<file path="src/rtl/doodle_pkg.sv">
// Shared types and tables for the platform respawn scheduler.
package doodle_pkg;

  typedef enum logic [2:0] {
    GREEN  = 3'd0,
    WHITE  = 3'd1,
    BLUE   = 3'd2,
    YELLOW = 3'd3,
    BROWN  = 3'd4
  } plat_type_e;

  typedef enum logic [1:0] {
    IDLE  = 2'd0,
    ROLL  = 2'd1,
    ISSUE = 2'd2
  } sched_state_e;

  localparam logic [15:0] LFSR_MASK = 16'hB400;

  // Inclusive upper roll bound per level; an empty band repeats the previous bound.
  localparam logic [7:0] G_MAX  [4] = '{8'd191, 8'd127, 8'd79,  8'd47};
  localparam logic [7:0] BL_MAX [4] = '{8'd223, 8'd175, 8'd143, 8'd127};
  localparam logic [7:0] W_MAX  [4] = '{8'd223, 8'd207, 8'd191, 8'd191};
  localparam logic [7:0] BR_MAX [4] = '{8'd223, 8'd239, 8'd239, 8'd247};

  function automatic plat_type_e roll_type(input logic [1:0] lvl, input logic [7:0] r);
    plat_type_e t;
    if (r <= G_MAX[lvl]) begin
      t = GREEN;
    end else if (r <= BL_MAX[lvl]) begin
      t = BLUE;
    end else if (r <= W_MAX[lvl]) begin
      t = WHITE;
    end else if (r <= BR_MAX[lvl]) begin
      t = BROWN;
    end else begin
      t = YELLOW;
    end
    return t;
  endfunction

endpackage

</file>
<file path="src/rtl/rr_arbiter.sv">
// Combinational round-robin picker: first set request at or above ptr, with wrap.
module rr_arbiter #(
  parameter int N = 10
) (
  input  logic [N-1:0]         req,
  input  logic [$clog2(N)-1:0] ptr,
  output logic [$clog2(N)-1:0] grant_idx,
  output logic                 any
);
  localparam int IW = $clog2(N);

  logic [IW:0]   sum_s;
  logic [IW-1:0] idx_s;

  // Walk downward so the candidate closest to ptr is written last and wins.
  always_comb begin
    grant_idx = '0;
    sum_s     = '0;
    idx_s     = '0;
    any       = |req;
    for (int i = N - 1; i >= 0; i--) begin
      sum_s     = {1'b0, ptr} + (IW+1)'(i);
      idx_s     = (sum_s >= (IW+1)'(N)) ? IW'(sum_s - (IW+1)'(N)) : IW'(sum_s);
      grant_idx = req[idx_s] ? idx_s : grant_idx;
    end
  end

endmodule

</file>
<file path="src/rtl/plat_spawn_sched.sv">
// Respawn scheduler: grants one slot at a time and rolls its platform type
// from a free-running LFSR weighted by the difficulty level.
module plat_spawn_sched
  import doodle_pkg::*;
#(
  parameter int          NUM_PLAT  = 10,
  parameter int          SCORE_W   = 16,
  parameter int          LVL_STEP  = 500,
  parameter logic [15:0] LFSR_SEED = 16'hACE1
) (
  input  logic                        Clk,
  input  logic                        Reset_n,
  input  logic                        frame_tick,
  input  logic [SCORE_W-1:0]          score,
  input  logic [NUM_PLAT-1:0]         respawn_req,
  output logic [NUM_PLAT-1:0]         respawn_ack,
  output logic [$clog2(NUM_PLAT)-1:0] slot_idx,
  output logic [2:0]                  type_trigger,
  output logic                        type_valid,
  output logic [3*NUM_PLAT-1:0]       type_table,
  output logic [1:0]                  level
);
  localparam int                 IW     = $clog2(NUM_PLAT);
  localparam logic [15:0]        SEED   = (LFSR_SEED == 16'h0000) ? 16'h0001 : LFSR_SEED;
  localparam logic [SCORE_W+1:0] STEP_W = (SCORE_W+2)'(LVL_STEP);

  sched_state_e               state_r;
  logic [IW-1:0]              ptr_r;
  logic [IW-1:0]              grant_r;
  logic [IW-1:0]              grant_s;
  logic                       any_s;
  logic                       mask_r;
  logic [15:0]                lfsr_r;
  plat_type_e                 last_type_r;
  plat_type_e                 type_r;
  plat_type_e                 raw_s;
  plat_type_e                 rolled_s;
  logic [NUM_PLAT-1:0]        grant_oh_s;
  logic [NUM_PLAT-1:0]        req_s;
  logic [SCORE_W+1:0]         lvl_thresh_s;
  logic [NUM_PLAT-1:0][2:0]   table_r;

  assign type_table = table_r;

  // One-hot of the committed grant; also masks that slot in the IDLE cycle after ISSUE.
  always_comb begin
    grant_oh_s          = '0;
    grant_oh_s[grant_r] = 1'b1;
    if (mask_r) begin
      req_s = respawn_req & ~grant_oh_s;
    end else begin
      req_s = respawn_req;
    end
  end

  rr_arbiter #(.N(NUM_PLAT)) u_arb (
    .req       (req_s),
    .ptr       (ptr_r),
    .grant_idx (grant_s),
    .any       (any_s)
  );

  // Roll from the level table, then forbid two breakable platforms in a row.
  always_comb begin
    raw_s = roll_type(level, lfsr_r[7:0]);
    if (raw_s == BROWN && last_type_r == BROWN) begin
      rolled_s = GREEN;
    end else begin
      rolled_s = raw_s;
    end
  end

  // Free-running Galois LFSR; a nonzero seed keeps it off the all-zero state.
  always_ff @(posedge Clk or negedge Reset_n) begin
    if (!Reset_n) begin
      lfsr_r <= SEED;
    end else begin
      lfsr_r <= {1'b0, lfsr_r[15:1]} ^ (lfsr_r[0] ? LFSR_MASK : 16'h0000);
    end
  end

  assign lvl_thresh_s = STEP_W * (SCORE_W+2)'(level) + STEP_W;

  // Difficulty rises by at most one step per frame and saturates at 3.
  always_ff @(posedge Clk or negedge Reset_n) begin
    if (!Reset_n) begin
      level <= 2'd0;
    end else if (frame_tick && level != 2'd3 && {2'b00, score} >= lvl_thresh_s) begin
      level <= level + 2'd1;
    end else begin
      level <= level;
    end
  end

  // Scheduler FSM with registered issue outputs.
  always_ff @(posedge Clk or negedge Reset_n) begin
    if (!Reset_n) begin
      state_r      <= IDLE;
      ptr_r        <= '0;
      grant_r      <= '0;
      mask_r       <= 1'b0;
      last_type_r  <= GREEN;
      type_r       <= GREEN;
      table_r      <= '0;
      respawn_ack  <= '0;
      slot_idx     <= '0;
      type_trigger <= 3'b000;
      type_valid   <= 1'b0;
    end else begin
      respawn_ack  <= '0;
      slot_idx     <= '0;
      type_trigger <= 3'b000;
      type_valid   <= 1'b0;
      mask_r       <= 1'b0;
      case (state_r)
        IDLE: begin
          if (any_s) begin
            grant_r <= grant_s;
            state_r <= ROLL;
          end else begin
            state_r <= IDLE;
          end
        end
        ROLL: begin
          type_r       <= rolled_s;
          type_trigger <= rolled_s;
          slot_idx     <= grant_r;
          respawn_ack  <= grant_oh_s;
          type_valid   <= 1'b1;
          state_r      <= ISSUE;
        end
        ISSUE: begin
          table_r[grant_r] <= type_r;
          last_type_r      <= type_r;
          ptr_r            <= (grant_r == IW'(NUM_PLAT - 1)) ? '0 : grant_r + IW'(1);
          mask_r           <= 1'b1;
          state_r          <= IDLE;
        end
        default: begin
          state_r <= IDLE;
        end
      endcase
    end
  end

endmodule

</file>
<file path="config.mk">
export PLATFORM = asap7
export DESIGN_NAME = plat_spawn_sched
export DESIGN_NICKNAME = d
export VERILOG_FILES = /design/src/rtl/doodle_pkg.sv /design/src/rtl/rr_arbiter.sv /design/src/rtl/plat_spawn_sched.sv
export SDC_FILE = /design/constraint.sdc
export NUM_CORES = 1
export LEC_CHECK = 0
export ABC_AREA = 1
export CORE_ASPECT_RATIO = 1.25
export CORE_UTILIZATION = 58
export CORNER = BC
export DETAILED_ROUTE_END_ITERATION = 8
export DONT_BUFFER_PORTS = 1
export PLACE_DENSITY = 0.85
export SKIP_LAST_GASP = 1
export SLEW_MARGIN = 15
export SYNTH_ARGS = -nofsm -noshare
export SYNTH_HDL_FRONTEND = slang
export SYNTH_SLANG_ARGS = --single-unit
</file>
<file path="constraint.sdc">
# times in ps, capacitances in fF
create_clock -name Clk -period 260 [get_ports Clk]
set_input_delay 52 -clock Clk [delete_from_list [all_inputs] [get_ports Clk]]
set_output_delay 52 -clock Clk [all_outputs]
set_load 5 [all_outputs]
</file>
After elaboration in Yosys (flattened, before gate mapping)
Cells that the tools add are included.

Register bits: 83. Bits of input ports: 29. Output and inout port bits: 50. Logic and storage cells: 162.

Add/sub/neg operators: 22. Multiply operators: 1. $lt $le $gt $ge: 28. Equality and inequality tests: 6. Multiplexer cells: 72. Bitwise logic cells: 4. Reduce and logical (&&, ||, !) cells: 7.

Operators with widths (count): two-way mux 4 bit (22); binary-select mux 8 bit (select 2 bit) (4); two-way mux 8 bit (8); less-than comparator 4 x 5 -> 1 bit, second input constant (11); >= comparator 5 x 4 -> 1 bit, second input constant (9); binary-select mux 1 bit (select 4 bit) (10); subtractor 4 bit, second input constant (10); <= comparator 8 bit (4); bitwise mux 30 bit (1); two-way mux 3 bit (7); adder 4 x 3 -> 5 bit, second input constant (4); two-way mux 10 bit (2); >= comparator 16 x 12 -> 1 bit (1); two-way mux 16 bit (1); bitwise XOR 15 x 16 -> 16 bit (1); two-way mux 1 bit (14); adder 11 x 9 -> 12 bit, second input constant (1); demux 3 bit (select 4 bit) (1); adder 4 x 2 -> 5 bit, second input constant (2); adder 4 x 4 -> 5 bit, second input constant (2); bitwise AND 10 bit (1); NOT 10 bit (1); OR reduction 10 bit (1); multiplier 7 x 2 -> 9 bit, first input constant (1); other kinds (17) (21).

Longest topological paths before layout
Gate-level depths: netlist of the first run.

Depth after elaboration: 19. Depth in mapped cells: 19. Depth with buffers taken out: 18.

Hierarchy
From an unflattened synthesis of the first run, not the netlist that was laid out.

Cells, all modules: 699. Area total of the unflattened synthesis: 86.386 µm².

Modules (own cells, without submodules): plat_spawn_sched (instances 1, cells each 412, area an instance 58.553 µm², seq. area each 31.085 µm²); rr_arbiter (instances 1, cells each 287, area an instance 27.833 µm², seq. area each 0.000 µm²).

Worst setup path before layout of the first run
Ideal clock, no wire load.

Path kind: reg2reg. From: register grant_r[3]. To: register grant_r[2]. Library setup time: 15.0 ps. Arrival time: 268.2 ps. Required time: 245.0 ps. Slack: -23.2 ps. Cell stages (with the launch flop): 18. Path buffers: 0. Period minus slack after synthesis: 283.2 ps. Cells stage by stage: DFFASRHQNx1 INVx3 NOR2x2 NAND2x1 OAI21x1 NOR2x1 NOR2x2 NAND2x1 NAND2x2 NAND3x2 INVx1 OAI21x1 NOR2x1 AOI21x1 OAI21x1 AOI21x1 OAI21x1 AOI21x1.

Cells in the longest elaborated chain, start to end: 19. Elaborated cells on any way between the ends: 40. Classes of those cells: 2 x order compare; 33 x mux; 2 x bitwise; 3 x reduce/logical.

Ends and longest elaborated chain: start: declaration (RTL line plat_spawn_sched.sv:29) `logic [IW-1:0] grant_r;`; start signal: assignment (RTL line plat_spawn_sched.sv:118) `grant_r <= grant_s;`; less-than comparator 4 x 5 -> 1 bit (implied by the code) / >= comparator 4 x 1 -> 1 bit (equally long branches) (RTL line plat_spawn_sched.sv:48) `grant_oh_s[grant_r] = 1'b1;`; logical AND 1 bit (implied by the code) (RTL line plat_spawn_sched.sv:48); two-way mux 1 bit (implied by the code) (RTL line plat_spawn_sched.sv:48); demux 1 bit (select 4 bit) (*) (RTL line plat_spawn_sched.sv:48); NOT 10 bit (*) (RTL line plat_spawn_sched.sv:50) `req_s = respawn_req & ~grant_oh_s;`; bitwise AND 10 bit (*) (RTL line plat_spawn_sched.sv:50); two-way mux 10 bit (*) (RTL line plat_spawn_sched.sv:49) `if (mask_r) begin`; binary-select mux 1 bit (select 4 bit) (RTL line rr_arbiter.sv:24) `grant_idx = req[idx_s] ? idx_s : grant_idx;`; two-way mux 1 bit (implied by the code) (RTL line rr_arbiter.sv:24); two-way mux 4 bit (10 in a row) (RTL line rr_arbiter.sv:24).

Every way passes the cells marked *; elsewhere a longest branch is shown, timed or not. The select of a mux whose other input is x is not followed. A chain may end at the register's enable or synchronous reset.

Worst setup path after layout of the first run
From: register grant_r[2]. To: register grant_r[1].

The elaborated chain is that of the path after synthesis.

==> run_summary.xml, run 1 <==
<?xml version="1.0" encoding="UTF-8"?>
<metrics>
  <group name="run_status">
    <metric name="run_status" unit="">finished, violations left</metric>
    <metric name="failing_checks" unit="">negative setup slack</metric>
  </group>
  <group name="synth">
    <metric name="synth.distinct_cells" unit="">37</metric>
    <metric name="synthTopCellsByCount" unit="">INVx1_ASAP7_75t_R (132), DFFASRHQNx1_ASAP7_75t_R (82), AO21x1_ASAP7_75t_R (79), NOR2x1_ASAP7_75t_R (79), NAND2x1_ASAP7_75t_R (52)</metric>
    <metric name="synthesis.instances" unit="">692</metric>
    <metric name="synth_sequential_area_ratio" unit="">0.359</metric>
    <metric name="yosys.cell_count.top_type" unit="">INVx1_ASAP7_75t_R</metric>
    <metric name="postSynth.asyncResetShare" unit="">1.00</metric>
    <metric name="yosys_warnings" unit="">1</metric>
    <metric name="synth.avg_cell_area" unit="um^2">0.125</metric>
    <metric name="yosys-top-cells-area" unit="">DFFASRHQNx1_ASAP7_75t_R (36%), AO21x1_ASAP7_75t_R (8.0%), NOR2x1_ASAP7_75t_R (8.0%)</metric>
    <metric name="synth_top_area_share" unit="">0.359</metric>
    <metric name="ys_ff_latch" unit="">82</metric>
    <metric name="prevailing_post_synth_register_cell" unit="">DFFASRHQNx1_ASAP7_75t_R</metric>
    <metric name="mappedNetlistArea" unit="um^2">86.5</metric>
    <metric name="synth.largest_area_cell" unit="">DFFASRHQNx1_ASAP7_75t_R</metric>
  </group>
  <group name="final_layout">
    <metric name="filler_cell_count" unit="">618</metric>
    <metric name="antenna_cells" unit="">0</metric>
    <metric name="area.growth.synth_to_final" unit="%">25.5</metric>
    <metric name="drive_above_1_share" unit="">0.310</metric>
    <metric name="finish.net_count" unit="">947</metric>
  </group>
  <group name="global_route">
    <metric name="global_route.usage.m2" unit="">0.224</metric>
    <metric name="groute.layer.m4.usage" unit="">0.0259</metric>
    <metric name="grt_usage" unit="">0.118</metric>
    <metric name="grt_pass1_wl" unit="um">3100</metric>
    <metric name="grt_util_m3" unit="">0.284</metric>
    <metric name="aggregate_global_routing_overflow" unit="">0</metric>
    <metric name="number_of_global_route_vias_before_repair" unit="">6399</metric>
    <metric name="grt_start_max_net_pins" unit="">83</metric>
    <metric name="global_route.peak_usage_layer" unit="">M3</metric>
  </group>
  <group name="floorplan">
    <metric name="fp.dieArea" unit="um^2">202</metric>
    <metric name="ports_placed_on_the_boundary" unit="">79</metric>
    <metric name="rows" unit="">50</metric>
    <metric name="core_region_area" unit="um^2">147</metric>
    <metric name="die_x" unit="um">12.9</metric>
    <metric name="initial_core_util" unit="">0.590</metric>
    <metric name="die_h" unit="um">15.7</metric>
  </group>
  <group name="power">
    <metric name="vdd.ir_drop.worst" unit="mV">16.4</metric>
    <metric name="pwr_density_cell" unit="nW/um^2">42100</metric>
    <metric name="p_leak" unit="nW">57.4</metric>
  </group>
  <group name="setup_path">
    <metric name="timing.critical_path.from_type" unit="">register</metric>
    <metric name="cp.arrival" unit="ps">325</metric>
    <metric name="criticalPathCategory" unit="">register to register</metric>
    <metric name="cp_data_required_time" unit="ps">297</metric>
    <metric name="critical_path.endpoint_type" unit="">register</metric>
    <metric name="cp_max_fo" unit="">8</metric>
  </group>
  <group name="timing">
    <metric name="setup_repair_after_global_routing_missed_its_margin" unit="">true</metric>
    <metric name="final.hold.worst_slack" unit="ps">7.72</metric>
    <metric name="postLayoutSetupSlackWorst" unit="ps">-27.5</metric>
    <metric name="setup_violations" unit="">4</metric>
    <metric name="finalClockSkew" unit="ps">3.68</metric>
    <metric name="period_share" unit="">1.11</metric>
    <metric name="finalCriticalPeriod" unit="ps">288</metric>
    <metric name="fin_tns_setup" unit="ps">-105</metric>
    <metric name="hold_viol_final" unit="">0</metric>
    <metric name="maxSlewHeadroom" unit="">0.553</metric>
    <metric name="timing_worst_slew_pin_value" unit="ps">143</metric>
    <metric name="fmaxAchievable" unit="MHz">3480</metric>
    <metric name="maxSlewViolCount" unit="">0</metric>
  </group>
  <group name="cts">
    <metric name="tritoncts" unit="">done</metric>
    <metric name="cts_made_buffers" unit="">9</metric>
    <metric name="h-tree-depth" unit="">3</metric>
    <metric name="clkTransAtPathRegs" unit="ps">22</metric>
    <metric name="clock_sink_count" unit="">82</metric>
    <metric name="cts.root.buffer_cell" unit="">BUFx4_ASAP7_75t_R</metric>
    <metric name="cts-root-to-sink-buffers" unit="">2</metric>
    <metric name="clock_latency" unit="ps">48</metric>
  </group>
  <group name="placed_design">
    <metric name="finalWeightedCongestion" unit="">0.605</metric>
    <metric name="dp_hpwl" unit="um">1550</metric>
    <metric name="placement.io_buffers" unit="">0</metric>
    <metric name="detailedPlace.worstSlack" unit="ps">-26.1</metric>
  </group>
  <group name="drt">
    <metric name="drt-pass1-iter-count" unit="">6</metric>
    <metric name="residual_antenna_violating_net_count_after_detailed_routing" unit="">0</metric>
    <metric name="detail_route.vias_per_cell" unit="">6.59</metric>
    <metric name="detailroute.via_count" unit="">6745</metric>
    <metric name="detail_route.iter0.violations" unit="">77</metric>
    <metric name="remaining_drc_errors" unit="">0</metric>
    <metric name="detail_route.wirelength" unit="um">1990</metric>
    <metric name="routedWlPerCell" unit="um">1.94</metric>
  </group>
  <group name="min_path">
    <metric name="min_delay_worst_type" unit="">primary input to async pin</metric>
  </group>
  <group name="job">
    <metric name="max_cap_viol_count" unit="">0</metric>
  </group>
</metrics>
## cell usage in the layout (no fill, tap or decap), types with 2 or more instances in the layout
| cell | synthesis | routed |
|---|---|---|
| INVx2_ASAP7_75t_R | 14 | 14 |
| XOR2x2_ASAP7_75t_R | 8 | 8 |
| INVx4_ASAP7_75t_R | 1 | 3 |
| OA21x2_ASAP7_75t_R | 17 | 17 |
| BUFx6f_ASAP7_75t_R | 6 | 24 |
| AND2x2_ASAP7_75t_R | 20 | 19 |
| AO221x1_ASAP7_75t_R | 3 | 3 |
| AOI21x1_ASAP7_75t_R | 44 | 44 |
| INVx1_ASAP7_75t_R | 132 | 131 |
| AO21x1_ASAP7_75t_R | 79 | 78 |
| NAND2x2_ASAP7_75t_R | 19 | 21 |
| CKINVDCx5p33_ASAP7_75t_R | 0 | 2 |
| OAI21x1_ASAP7_75t_R | 46 | 46 |
| AO22x1_ASAP7_75t_R | 2 | 2 |
| OR5x1_ASAP7_75t_R | 2 | 2 |
| NAND2x1_ASAP7_75t_R | 52 | 50 |
| AOI22x1_ASAP7_75t_R | 3 | 3 |
| DFFASRHQNx1_ASAP7_75t_R | 82 | 82 |
| AND2x4_ASAP7_75t_R | 2 | 3 |
| NAND3x1_ASAP7_75t_R | 7 | 5 |
| OA211x2_ASAP7_75t_R | 3 | 3 |
| NOR3x1_ASAP7_75t_R | 7 | 7 |
| INVx3_ASAP7_75t_R | 4 | 6 |
| TIEHIx1_ASAP7_75t_R | 1 | 82 |
| NOR2x1_ASAP7_75t_R | 79 | 78 |
| NOR2x2_ASAP7_75t_R | 16 | 17 |
| BUFx3_ASAP7_75t_R | 0 | 129 |
| BUFx4_ASAP7_75t_R | 0 | 9 |
| OR4x1_ASAP7_75t_R | 3 | 3 |
| NAND3x2_ASAP7_75t_R | 1 | 3 |
| AND3x1_ASAP7_75t_R | 18 | 17 |
## routing by layer
metal	routed length, um	vias up
M4	193	72
M3	1140	497
M7	0	-
M2	579	3634
M6	0	0
M1	-	2542
M5	75	0
## worst paths after layout
kind                            start  cells past startpoint  slack, ps       endpoint
max                        grant_r[2]                     14        -28     grant_r[1]
min                           Reset_n                      1          8  type_table[5]
max reg2reg                grant_r[2]                     14        -28     grant_r[1]
min reg2reg                 lfsr_r[1]                      1         31      lfsr_r[0]
max in group asynchronous     Reset_n                      1        174      lfsr_r[5]
min in group Clk           frame_tick                      2         11       level[0]
## power by group
group | total, mW | internal, mW | switching, mW
Sequential | 0.408 | 0.370 | 0.0377
Clock | 0.295 | 0.105 | 0.190
Combinational | 3.87 | 1.75 | 2.11
Total | 4.57 | 2.23 | 2.34
## cells by family (layout without fill, tap and decap cells)
logic type,after synthesis,in the layout,share of synthesized area
xor+xnor,9,9,0.0167
buf+inv,171,321,0.107
fa+ha+maj,1,1,0.00152
other cells,1,82,0.000506
simple gates,228,228,0.271
compound gates,200,200,0.244
flops,82,82,0.359
## metrics by stage
| step | instance area, um^2 | power [mW] | utilization | instances |
|---|---|---|---|---|
| after floorplan | 90.2 | 3.04 | - | 773 |
| after global placement | 104 | 4.04 | 0.710 | 988 |
| after detailed placement | 104 | 4.10 | 0.710 | 988 |
| after CTS | 108 | 4.51 | 0.737 | 1019 |
| after global routing | 109 | 4.72 | 0.741 | 1023 |
| final | 109 | 4.57 | 0.741 | 1023 |
## registers in the layout, indices dropped and copies added (netlist names)
register / cells
slot_idx: 4
type_table: 30
grant_r: 4
level: 2
lfsr_r: 16
type_r: 3
ptr_r: 4
type_trigger: 3
state_r: 2
mask_r: 1
last_type_r: 3
respawn_ack: 10
## what timing repair did
| item | in CTS | in global routing |
|---|---|---|
| hold buffers | 1 | 0 |
| setup endpoints to repair | 4 | 4 |
| pin swaps | 33 | 14 |
| setup buffers | 14 | 4 |
| hold endpoints to repair | 82 | 0 |
## critical path, cell delays in order (launching register included)
cell                     delay [ps]
DFFASRHQNx1_ASAP7_75t_R          47
BUFx6f_ASAP7_75t_R               19
NAND2x2_ASAP7_75t_R              26
NOR2x2_ASAP7_75t_R               15
AOI21x1_ASAP7_75t_R              16
NAND2x1_ASAP7_75t_R              13
NAND2x2_ASAP7_75t_R              18
BUFx3_ASAP7_75t_R                18
NAND2x1_ASAP7_75t_R               5
AO221x1_ASAP7_75t_R              26
AND2x2_ASAP7_75t_R               22
INVx1_ASAP7_75t_R                11
AO21x1_ASAP7_75t_R               15
OAI21x1_ASAP7_75t_R              10
AOI21x1_ASAP7_75t_R               9
## cell type report
cell class	count	area, um^2	share of cell area
multi-input combinational	438	46.8	0.431
clock buffer	9	0.919	0.00846
timing repair buffer	154	15.0	0.138
inverter	151	7.01	0.0646
tap	100	2.92	0.0269
clock inverter	7	1.33	0.0122
sequential	82	31.1	0.286
tie	82	3.59	0.0330
Power figures use the tool's default switching activity.
==> run 2: changes to the inputs <==
Settings changed: CELL_PAD_IN_SITES_DETAIL_PLACEMENT set to 0, CELL_PAD_IN_SITES_GLOBAL_PLACEMENT set to 1, CORE_UTILIZATION 58 to 46.
==> run_summary.xml, run 2 (same netlist as run 1, synthesis figures left out) <==
<?xml version="1.0" encoding="UTF-8"?>
<metrics>
  <group name="run_status">
    <metric name="run_status" unit="">finished, violations left</metric>
    <metric name="failing_checks" unit="">negative setup slack</metric>
  </group>
  <group name="min_path">
    <metric name="min_delay_worst_type" unit="">primary input to async pin</metric>
  </group>
  <group name="cts">
    <metric name="cts.root.buffer_cell" unit="">BUFx4_ASAP7_75t_R</metric>
    <metric name="h-tree-depth" unit="">3</metric>
    <metric name="tritoncts" unit="">done</metric>
    <metric name="cts-root-to-sink-buffers" unit="">2</metric>
    <metric name="clock_sink_count" unit="">82</metric>
    <metric name="clkTransAtPathRegs" unit="ps">22</metric>
    <metric name="clock_latency" unit="ps">50</metric>
    <metric name="cts_made_buffers" unit="">9</metric>
  </group>
  <group name="power">
    <metric name="pwr_density_cell" unit="nW/um^2">41600</metric>
    <metric name="power.clock.fraction" unit="">0.067</metric>
    <metric name="vdd.ir_drop.worst" unit="mV">12.6</metric>
    <metric name="power.internal" unit="mW">2.28</metric>
    <metric name="share_seq_of_total_power" unit="">0.087</metric>
    <metric name="total_switching_power" unit="mW">2.31</metric>
    <metric name="sw_frac_of_total" unit="">0.503</metric>
    <metric name="share_comb_of_total_power" unit="">0.845</metric>
    <metric name="p_leak" unit="nW">58.7</metric>
  </group>
  <group name="timing">
    <metric name="maxSlewViolCount" unit="">0</metric>
    <metric name="period_share" unit="">1.12</metric>
    <metric name="maxSlewHeadroom" unit="">0.435</metric>
    <metric name="fmaxAchievable" unit="MHz">3440</metric>
    <metric name="postLayoutSetupSlackWorst" unit="ps">-30.4</metric>
    <metric name="finalCriticalPeriod" unit="ps">290</metric>
    <metric name="hold_viol_final" unit="">0</metric>
    <metric name="final.hold.worst_slack" unit="ps">2.37</metric>
    <metric name="setup_violations" unit="">5</metric>
    <metric name="finalClockSkew" unit="ps">3.85</metric>
    <metric name="timing_worst_slew_pin_value" unit="ps">181</metric>
    <metric name="setup_repair_after_global_routing_missed_its_margin" unit="">true</metric>
  </group>
  <group name="drt">
    <metric name="routedWlPerCell" unit="um">1.79</metric>
    <metric name="drt-pass1-iter-count" unit="">4</metric>
    <metric name="remaining_drc_errors" unit="">0</metric>
    <metric name="residual_antenna_violating_net_count_after_detailed_routing" unit="">0</metric>
    <metric name="detail_route.iter0.violations" unit="">119</metric>
    <metric name="detail_route.wirelength" unit="um">1890</metric>
    <metric name="detail_route.vias_per_cell" unit="">6.09</metric>
    <metric name="detailroute.via_count" unit="">6411</metric>
  </group>
  <group name="final_layout">
    <metric name="finish.net_count" unit="">965</metric>
    <metric name="combined_area_of_the_multi_input_logic_cells" unit="um^2">46.4</metric>
    <metric name="most-common-layout-cells" unit="">BUFx3_ASAP7_75t_R (146), INVx1_ASAP7_75t_R (130), DFFASRHQNx1_ASAP7_75t_R (82), TIEHIx1_ASAP7_75t_R (82)</metric>
    <metric name="storage_cell_area" unit="um^2">31.1</metric>
    <metric name="antenna_cells" unit="">0</metric>
    <metric name="area.growth.synth_to_final" unit="%">27.6</metric>
    <metric name="leading_cell_type_in_the_layout_fill_and_taps_excluded" unit="">BUFx3_ASAP7_75t_R</metric>
    <metric name="largest_register_ff_count" unit="">30</metric>
    <metric name="final_core_utilization" unit="">0.598</metric>
    <metric name="drive_above_1_share" unit="">0.319</metric>
    <metric name="layout.cells.non_filler" unit="">1053</metric>
    <metric name="filler_cell_count" unit="">942</metric>
  </group>
  <group name="setup_path">
    <metric name="cp_max_fo" unit="">3</metric>
    <metric name="timing.critical_path.from_type" unit="">register</metric>
    <metric name="critPathLaunch" unit="">grant_r[3]</metric>
    <metric name="worst_r2r_start" unit="">grant_r[3]</metric>
    <metric name="criticalPathCategory" unit="">register to register</metric>
    <metric name="critical_path.endpoint_type" unit="">register</metric>
    <metric name="cp.arrival" unit="ps">329</metric>
    <metric name="cp_data_required_time" unit="ps">298</metric>
  </group>
  <group name="global_route">
    <metric name="grt_pass1_wl" unit="um">3050</metric>
    <metric name="groute.layer.m4.usage" unit="">0.0127</metric>
    <metric name="grt_util_m3" unit="">0.223</metric>
    <metric name="aggregate_global_routing_overflow" unit="">0</metric>
    <metric name="grt_start_max_net_pins" unit="">83</metric>
    <metric name="global_route.usage.m2" unit="">0.194</metric>
    <metric name="grt_usage" unit="">0.0947</metric>
    <metric name="global_route.peak_usage_layer" unit="">M3</metric>
    <metric name="number_of_global_route_vias_before_repair" unit="">6216</metric>
  </group>
  <group name="placed_design">
    <metric name="place_inst" unit="">1019</metric>
    <metric name="placement.io_buffers" unit="">0</metric>
    <metric name="finalWeightedCongestion" unit="">0.579</metric>
    <metric name="dp_hpwl" unit="um">1590</metric>
  </group>
  <group name="floorplan">
    <metric name="ports_placed_on_the_boundary" unit="">79</metric>
    <metric name="die_x" unit="um">14.3</metric>
    <metric name="core_region_area" unit="um^2">185</metric>
    <metric name="fp.dieArea" unit="um^2">247</metric>
    <metric name="initial_core_util" unit="">0.469</metric>
    <metric name="rows" unit="">56</metric>
    <metric name="die_h" unit="um">17.3</metric>
  </group>
  <group name="job">
    <metric name="max_cap_viol_count" unit="">0</metric>
  </group>
</metrics>
## run 2: cell count changes in the layout (fill, tap and decap cells not counted), moves of 2 or more
| cell | before | now |
|---|---|---|
| NAND3x1_ASAP7_75t_R | 5 | 7 |
| INVx3_ASAP7_75t_R | 6 | 4 |
| INVx2_ASAP7_75t_R | 14 | 16 |
| NAND3x2_ASAP7_75t_R | 3 | 1 |
| BUFx3_ASAP7_75t_R | 129 | 146 |
## run 2: power groups by stage
| stage | sequential, mW | clock [mW] | combinational [mW] |
|---|---|---|---|
| detailed placement | 0.412 | 0 | 3.74 |
| global route | 0.404 | 0.326 | 4.04 |
| floorplan | 0.413 | 0 | 2.63 |
| finish | 0.402 | 0.308 | 3.88 |
| CTS | 0.402 | 0.312 | 3.79 |
| global placement | 0.412 | 0 | 3.70 |
## run 2: per-stage QoR
stage | setup TNS [ps] | instance area [um^2] | setup WS [ps] | total power [mW]
after CTS | -108 | 109 | -29.4 | 4.50
final | -112 | 110 | -30.4 | 4.59
after floorplan | -66.4 | 90.2 | -21.4 | 3.04
after global placement | -83.6 | 106 | -25.9 | 4.11
after detailed placement | -100 | 106 | -29.6 | 4.15
after global routing | -159 | 110 | -40.2 | 4.77
## run 2: cell type report
cell class                      count  share of cell area
Tie cell                           82              0.0325
Tap cell                          112              0.0296
Clock inverter                      7              0.0145
Inverter                          151              0.0634
Clock buffer                        9             0.00832
Sequential cell                    82               0.282
Timing Repair Buffer              172               0.150
Multi-Input combinational cell    438               0.420
## run 2: metal layers
layer	share of wire	wire, um	vias up
M2	0.34	644	3502
M1	-	-	2580
M7	0	0	-
M4	0.059	111	54
M3	0.56	1060	275
M5	0.037	70	0
M6	0	0	0
## run 2: timing repair
item,in CTS,in global routing
hold endpoints to repair,82,0
pin swaps,15,25
setup endpoints to repair,4,4
hold buffers,1,0
setup buffers,7,11
## run 2: worst paths after layout
| check | endpoint | slack [ps] | cells past startpoint |
|---|---|---|---|
| min in group Clk | level[0] | 10 | 2 |
| setup / recovery | grant_r[2] | -30 | 14 |
| hold reg to reg | lfsr_r[0] | 29 | 1 |
| max in group asynchronous | lfsr_r[6] | 161 | 1 |
| setup reg to reg | grant_r[2] | -30 | 14 |
| hold / removal | type_table[16] | 2 | 1 |
## run 2: worst max-delay path: stages (launching register included)
cell	delay (ps)
DFFASRHQNx1_ASAP7_75t_R	54
BUFx6f_ASAP7_75t_R	19
BUFx6f_ASAP7_75t_R	12
NAND2x2_ASAP7_75t_R	8
NOR3x1_ASAP7_75t_R	14
NOR2x1_ASAP7_75t_R	15
BUFx3_ASAP7_75t_R	15
BUFx3_ASAP7_75t_R	11
BUFx3_ASAP7_75t_R	11
OR4x1_ASAP7_75t_R	27
OR5x1_ASAP7_75t_R	31
AND3x1_ASAP7_75t_R	19
BUFx6f_ASAP7_75t_R	16
AND2x2_ASAP7_75t_R	15
AOI21x1_ASAP7_75t_R	7
==> run 3: changes to the inputs <==
Settings changed: PLACE_DENSITY 0.85 to unset, PLACE_DENSITY_LB_ADDON set to 0.1.
==> run_summary.xml, run 3 (same netlist as run 1, synthesis figures left out) <==
<?xml version="1.0" encoding="UTF-8"?>
<metrics>
  <group name="drt">
    <metric name="residual_antenna_violating_net_count_after_detailed_routing" unit="">0</metric>
    <metric name="detailroute.via_count" unit="">6358</metric>
    <metric name="detail_route.wirelength" unit="um">1900</metric>
    <metric name="routedWlPerCell" unit="um">1.81</metric>
    <metric name="detail_route.vias_per_cell" unit="">6.06</metric>
    <metric name="drt-pass1-iter-count" unit="">6</metric>
    <metric name="detail_route.iter0.violations" unit="">108</metric>
    <metric name="remaining_drc_errors" unit="">0</metric>
  </group>
  <group name="final_layout">
    <metric name="leading_cell_type_in_the_layout_fill_and_taps_excluded" unit="">BUFx3_ASAP7_75t_R</metric>
    <metric name="area.growth.synth_to_final" unit="%">27.6</metric>
    <metric name="largest_register_ff_count" unit="">30</metric>
    <metric name="most-common-layout-cells" unit="">BUFx3_ASAP7_75t_R (143), INVx1_ASAP7_75t_R (129), DFFASRHQNx1_ASAP7_75t_R (82), TIEHIx1_ASAP7_75t_R (82), AO21x1_ASAP7_75t_R (79)</metric>
    <metric name="finish.net_count" unit="">961</metric>
    <metric name="antenna_cells" unit="">0</metric>
    <metric name="layout.cells.non_filler" unit="">1049</metric>
    <metric name="drive_above_1_share" unit="">0.323</metric>
  </group>
  <group name="timing">
    <metric name="maxSlewViolCount" unit="">0</metric>
    <metric name="finalCriticalPeriod" unit="ps">288</metric>
    <metric name="timing_worst_slew_pin_value" unit="ps">191</metric>
    <metric name="hold_viol_final" unit="">0</metric>
    <metric name="fmaxAchievable" unit="MHz">3470</metric>
    <metric name="setup_violations" unit="">4</metric>
    <metric name="maxSlewHeadroom" unit="">0.403</metric>
    <metric name="finalClockSkew" unit="ps">4.52</metric>
    <metric name="setup_repair_after_global_routing_missed_its_margin" unit="">true</metric>
    <metric name="postLayoutSetupSlackWorst" unit="ps">-28.4</metric>
    <metric name="period_share" unit="">1.11</metric>
  </group>
  <group name="floorplan">
    <metric name="fp.dieArea" unit="um^2">247</metric>
    <metric name="rows" unit="">56</metric>
    <metric name="initial_core_util" unit="">0.469</metric>
    <metric name="die_x" unit="um">14.3</metric>
    <metric name="ports_placed_on_the_boundary" unit="">79</metric>
    <metric name="core_region_area" unit="um^2">185</metric>
    <metric name="die_h" unit="um">17.3</metric>
  </group>
  <group name="min_path">
    <metric name="min_delay_worst_type" unit="">primary input to async pin</metric>
  </group>
  <group name="placed_design">
    <metric name="place_inst" unit="">1008</metric>
    <metric name="detailedPlace.worstSlack" unit="ps">-23.3</metric>
    <metric name="placement.io_buffers" unit="">0</metric>
    <metric name="finalWeightedCongestion" unit="">0.584</metric>
    <metric name="dp_hpwl" unit="um">1570</metric>
  </group>
  <group name="setup_path">
    <metric name="cp_max_fo" unit="">6</metric>
    <metric name="worst_r2r_start" unit="">grant_r[0]</metric>
    <metric name="timing.critical_path.from_type" unit="">register</metric>
    <metric name="cp_data_required_time" unit="ps">297</metric>
    <metric name="ff2ff_setup_slack" unit="ps">-28</metric>
    <metric name="cp.arrival" unit="ps">325</metric>
    <metric name="r2r.worst_path.cells" unit="">18</metric>
    <metric name="critical_path.endpoint_type" unit="">register</metric>
    <metric name="worst_setup_path_endpoint" unit="">grant_r[2]</metric>
    <metric name="timing.rr.end" unit="">grant_r[2]</metric>
    <metric name="critPathLaunch" unit="">grant_r[0]</metric>
    <metric name="criticalPathCategory" unit="">register to register</metric>
  </group>
  <group name="power">
    <metric name="pwr_density_cell" unit="nW/um^2">41600</metric>
    <metric name="vdd.ir_drop.worst" unit="mV">12.5</metric>
    <metric name="p_leak" unit="nW">58.6</metric>
  </group>
  <group name="cts">
    <metric name="cts.root.buffer_cell" unit="">BUFx4_ASAP7_75t_R</metric>
    <metric name="cts-root-to-sink-buffers" unit="">2</metric>
    <metric name="clkTransAtPathRegs" unit="ps">23</metric>
    <metric name="cts_made_buffers" unit="">9</metric>
    <metric name="clock_sink_count" unit="">82</metric>
    <metric name="tritoncts" unit="">done</metric>
    <metric name="clock_latency" unit="ps">51</metric>
    <metric name="h-tree-depth" unit="">3</metric>
  </group>
  <group name="global_route">
    <metric name="aggregate_global_routing_overflow" unit="">0</metric>
    <metric name="grt_usage" unit="">0.0960</metric>
    <metric name="number_of_global_route_vias_before_repair" unit="">6131</metric>
    <metric name="grt_pass1_wl" unit="um">3060</metric>
    <metric name="grt_start_max_net_pins" unit="">79</metric>
  </group>
  <group name="job">
    <metric name="max_cap_viol_count" unit="">0</metric>
  </group>
  <group name="run_status">
    <metric name="run_status" unit="">finished, violations left</metric>
    <metric name="failing_checks" unit="">negative setup slack</metric>
  </group>
</metrics>
==> run 3: changes by cell type in the layout (fill, tap and decap cells not counted), moves of 2 or more <==
cell and delta:
CKINVDCx6p67_ASAP7_75t_R +2, CKINVDCx5p33_ASAP7_75t_R -2, BUFx6f_ASAP7_75t_R -2, NAND2x1_ASAP7_75t_R -3, NAND2x2_ASAP7_75t_R +3, BUFx2_ASAP7_75t_R +2
NOR2x1_ASAP7_75t_R -2, NOR2x2_ASAP7_75t_R +2, BUFx3_ASAP7_75t_R -3
==> run 3: area by class of cell <==
| cell class | instances | area (um^2) |
|---|---|---|
| Clock buffer | 9 | 0.919 |
| Sequential cell | 82 | 31.1 |
| Inverter | 151 | 7.06 |
| Multi-Input combinational cell | 438 | 46.8 |
| Tie cell | 82 | 3.59 |
| Fill cell | 1030 | 74.1 |
| Tap cell | 112 | 3.27 |
| Timing Repair Buffer | 168 | 16.0 |
| Clock inverter | 7 | 1.65 |
==> run 3: report_power, final <==
group,total (mW),switching [mW],internal (mW),leakage [nW]
logic,3.87,2.08,1.79,48.8
registers,0.405,0.0343,0.370,8.39
clock network,0.319,0.208,0.111,1.38
total,4.59,2.32,2.27,58.6
==> run 3: critical path, cell delays in order, from the launching register on <==
cell,delay [ps]
DFFASRHQNx1_ASAP7_75t_R,45
BUFx6f_ASAP7_75t_R,19
BUFx6f_ASAP7_75t_R,15
NAND2x2_ASAP7_75t_R,10
BUFx3_ASAP7_75t_R,15
NOR3x1_ASAP7_75t_R,9
OAI21x1_ASAP7_75t_R,18
BUFx3_ASAP7_75t_R,18
BUFx3_ASAP7_75t_R,13
NAND3x1_ASAP7_75t_R,8
AOI21x1_ASAP7_75t_R,12
AOI21x1_ASAP7_75t_R,15
NOR3x1_ASAP7_75t_R,13
NOR2x1_ASAP7_75t_R,10
AOI21x1_ASAP7_75t_R,11
OAI21x1_ASAP7_75t_R,9
AOI21x1_ASAP7_75t_R,11
OAI21x1_ASAP7_75t_R,9
AOI21x1_ASAP7_75t_R,9
==> run 3: worst min-delay path by stage <==
stage,from,to
floorplan,Reset_n,lfsr_r[0]
global placement,lfsr_r[9],lfsr_r[8]
detailed placement,lfsr_r[15],lfsr_r[14]
finish,Reset_n,lfsr_r[0]
global route,Reset_n,lfsr_r[11]
CTS,Reset_n,lfsr_r[13]
==> run 3: stage by stage <==
| step | instance area (um^2) | hold slack, ps | setup TNS (ps) | utilization | total power, mW |
|---|---|---|---|---|---|
| global route | 110 | 0.611 | -140 | 0.598 | 4.79 |
| finish | 110 | 2.13 | -99.9 | 0.598 | 4.59 |
| global placement | 105 | 31.1 | -78.3 | 0.568 | 4.07 |
| detailed placement | 105 | 31.2 | -83.8 | 0.568 | 4.09 |
| CTS | 108 | 1.07 | -85.2 | 0.586 | 4.45 |
| floorplan | 90.2 | 26.2 | -66.4 | - | 3.04 |
==> run 3: layer usage <==
layer	routed length, um	vias to the layer above	track usage
M1	-	2571	-
M2	671	3478	0.197
M3	1040	254	0.220
M4	117	55	0.0228
M5	65	0	0.0249
M6	0	0	0
M7	0	-	0
==> run 3: timing repair <==
item                                    in CTS  in global routing
endpoints found under the setup margin       4                  4
setup buffers                                5                 17
pin swaps                                    7                 44
endpoints found under the hold margin       78                  1
hold buffers                                 2                  1
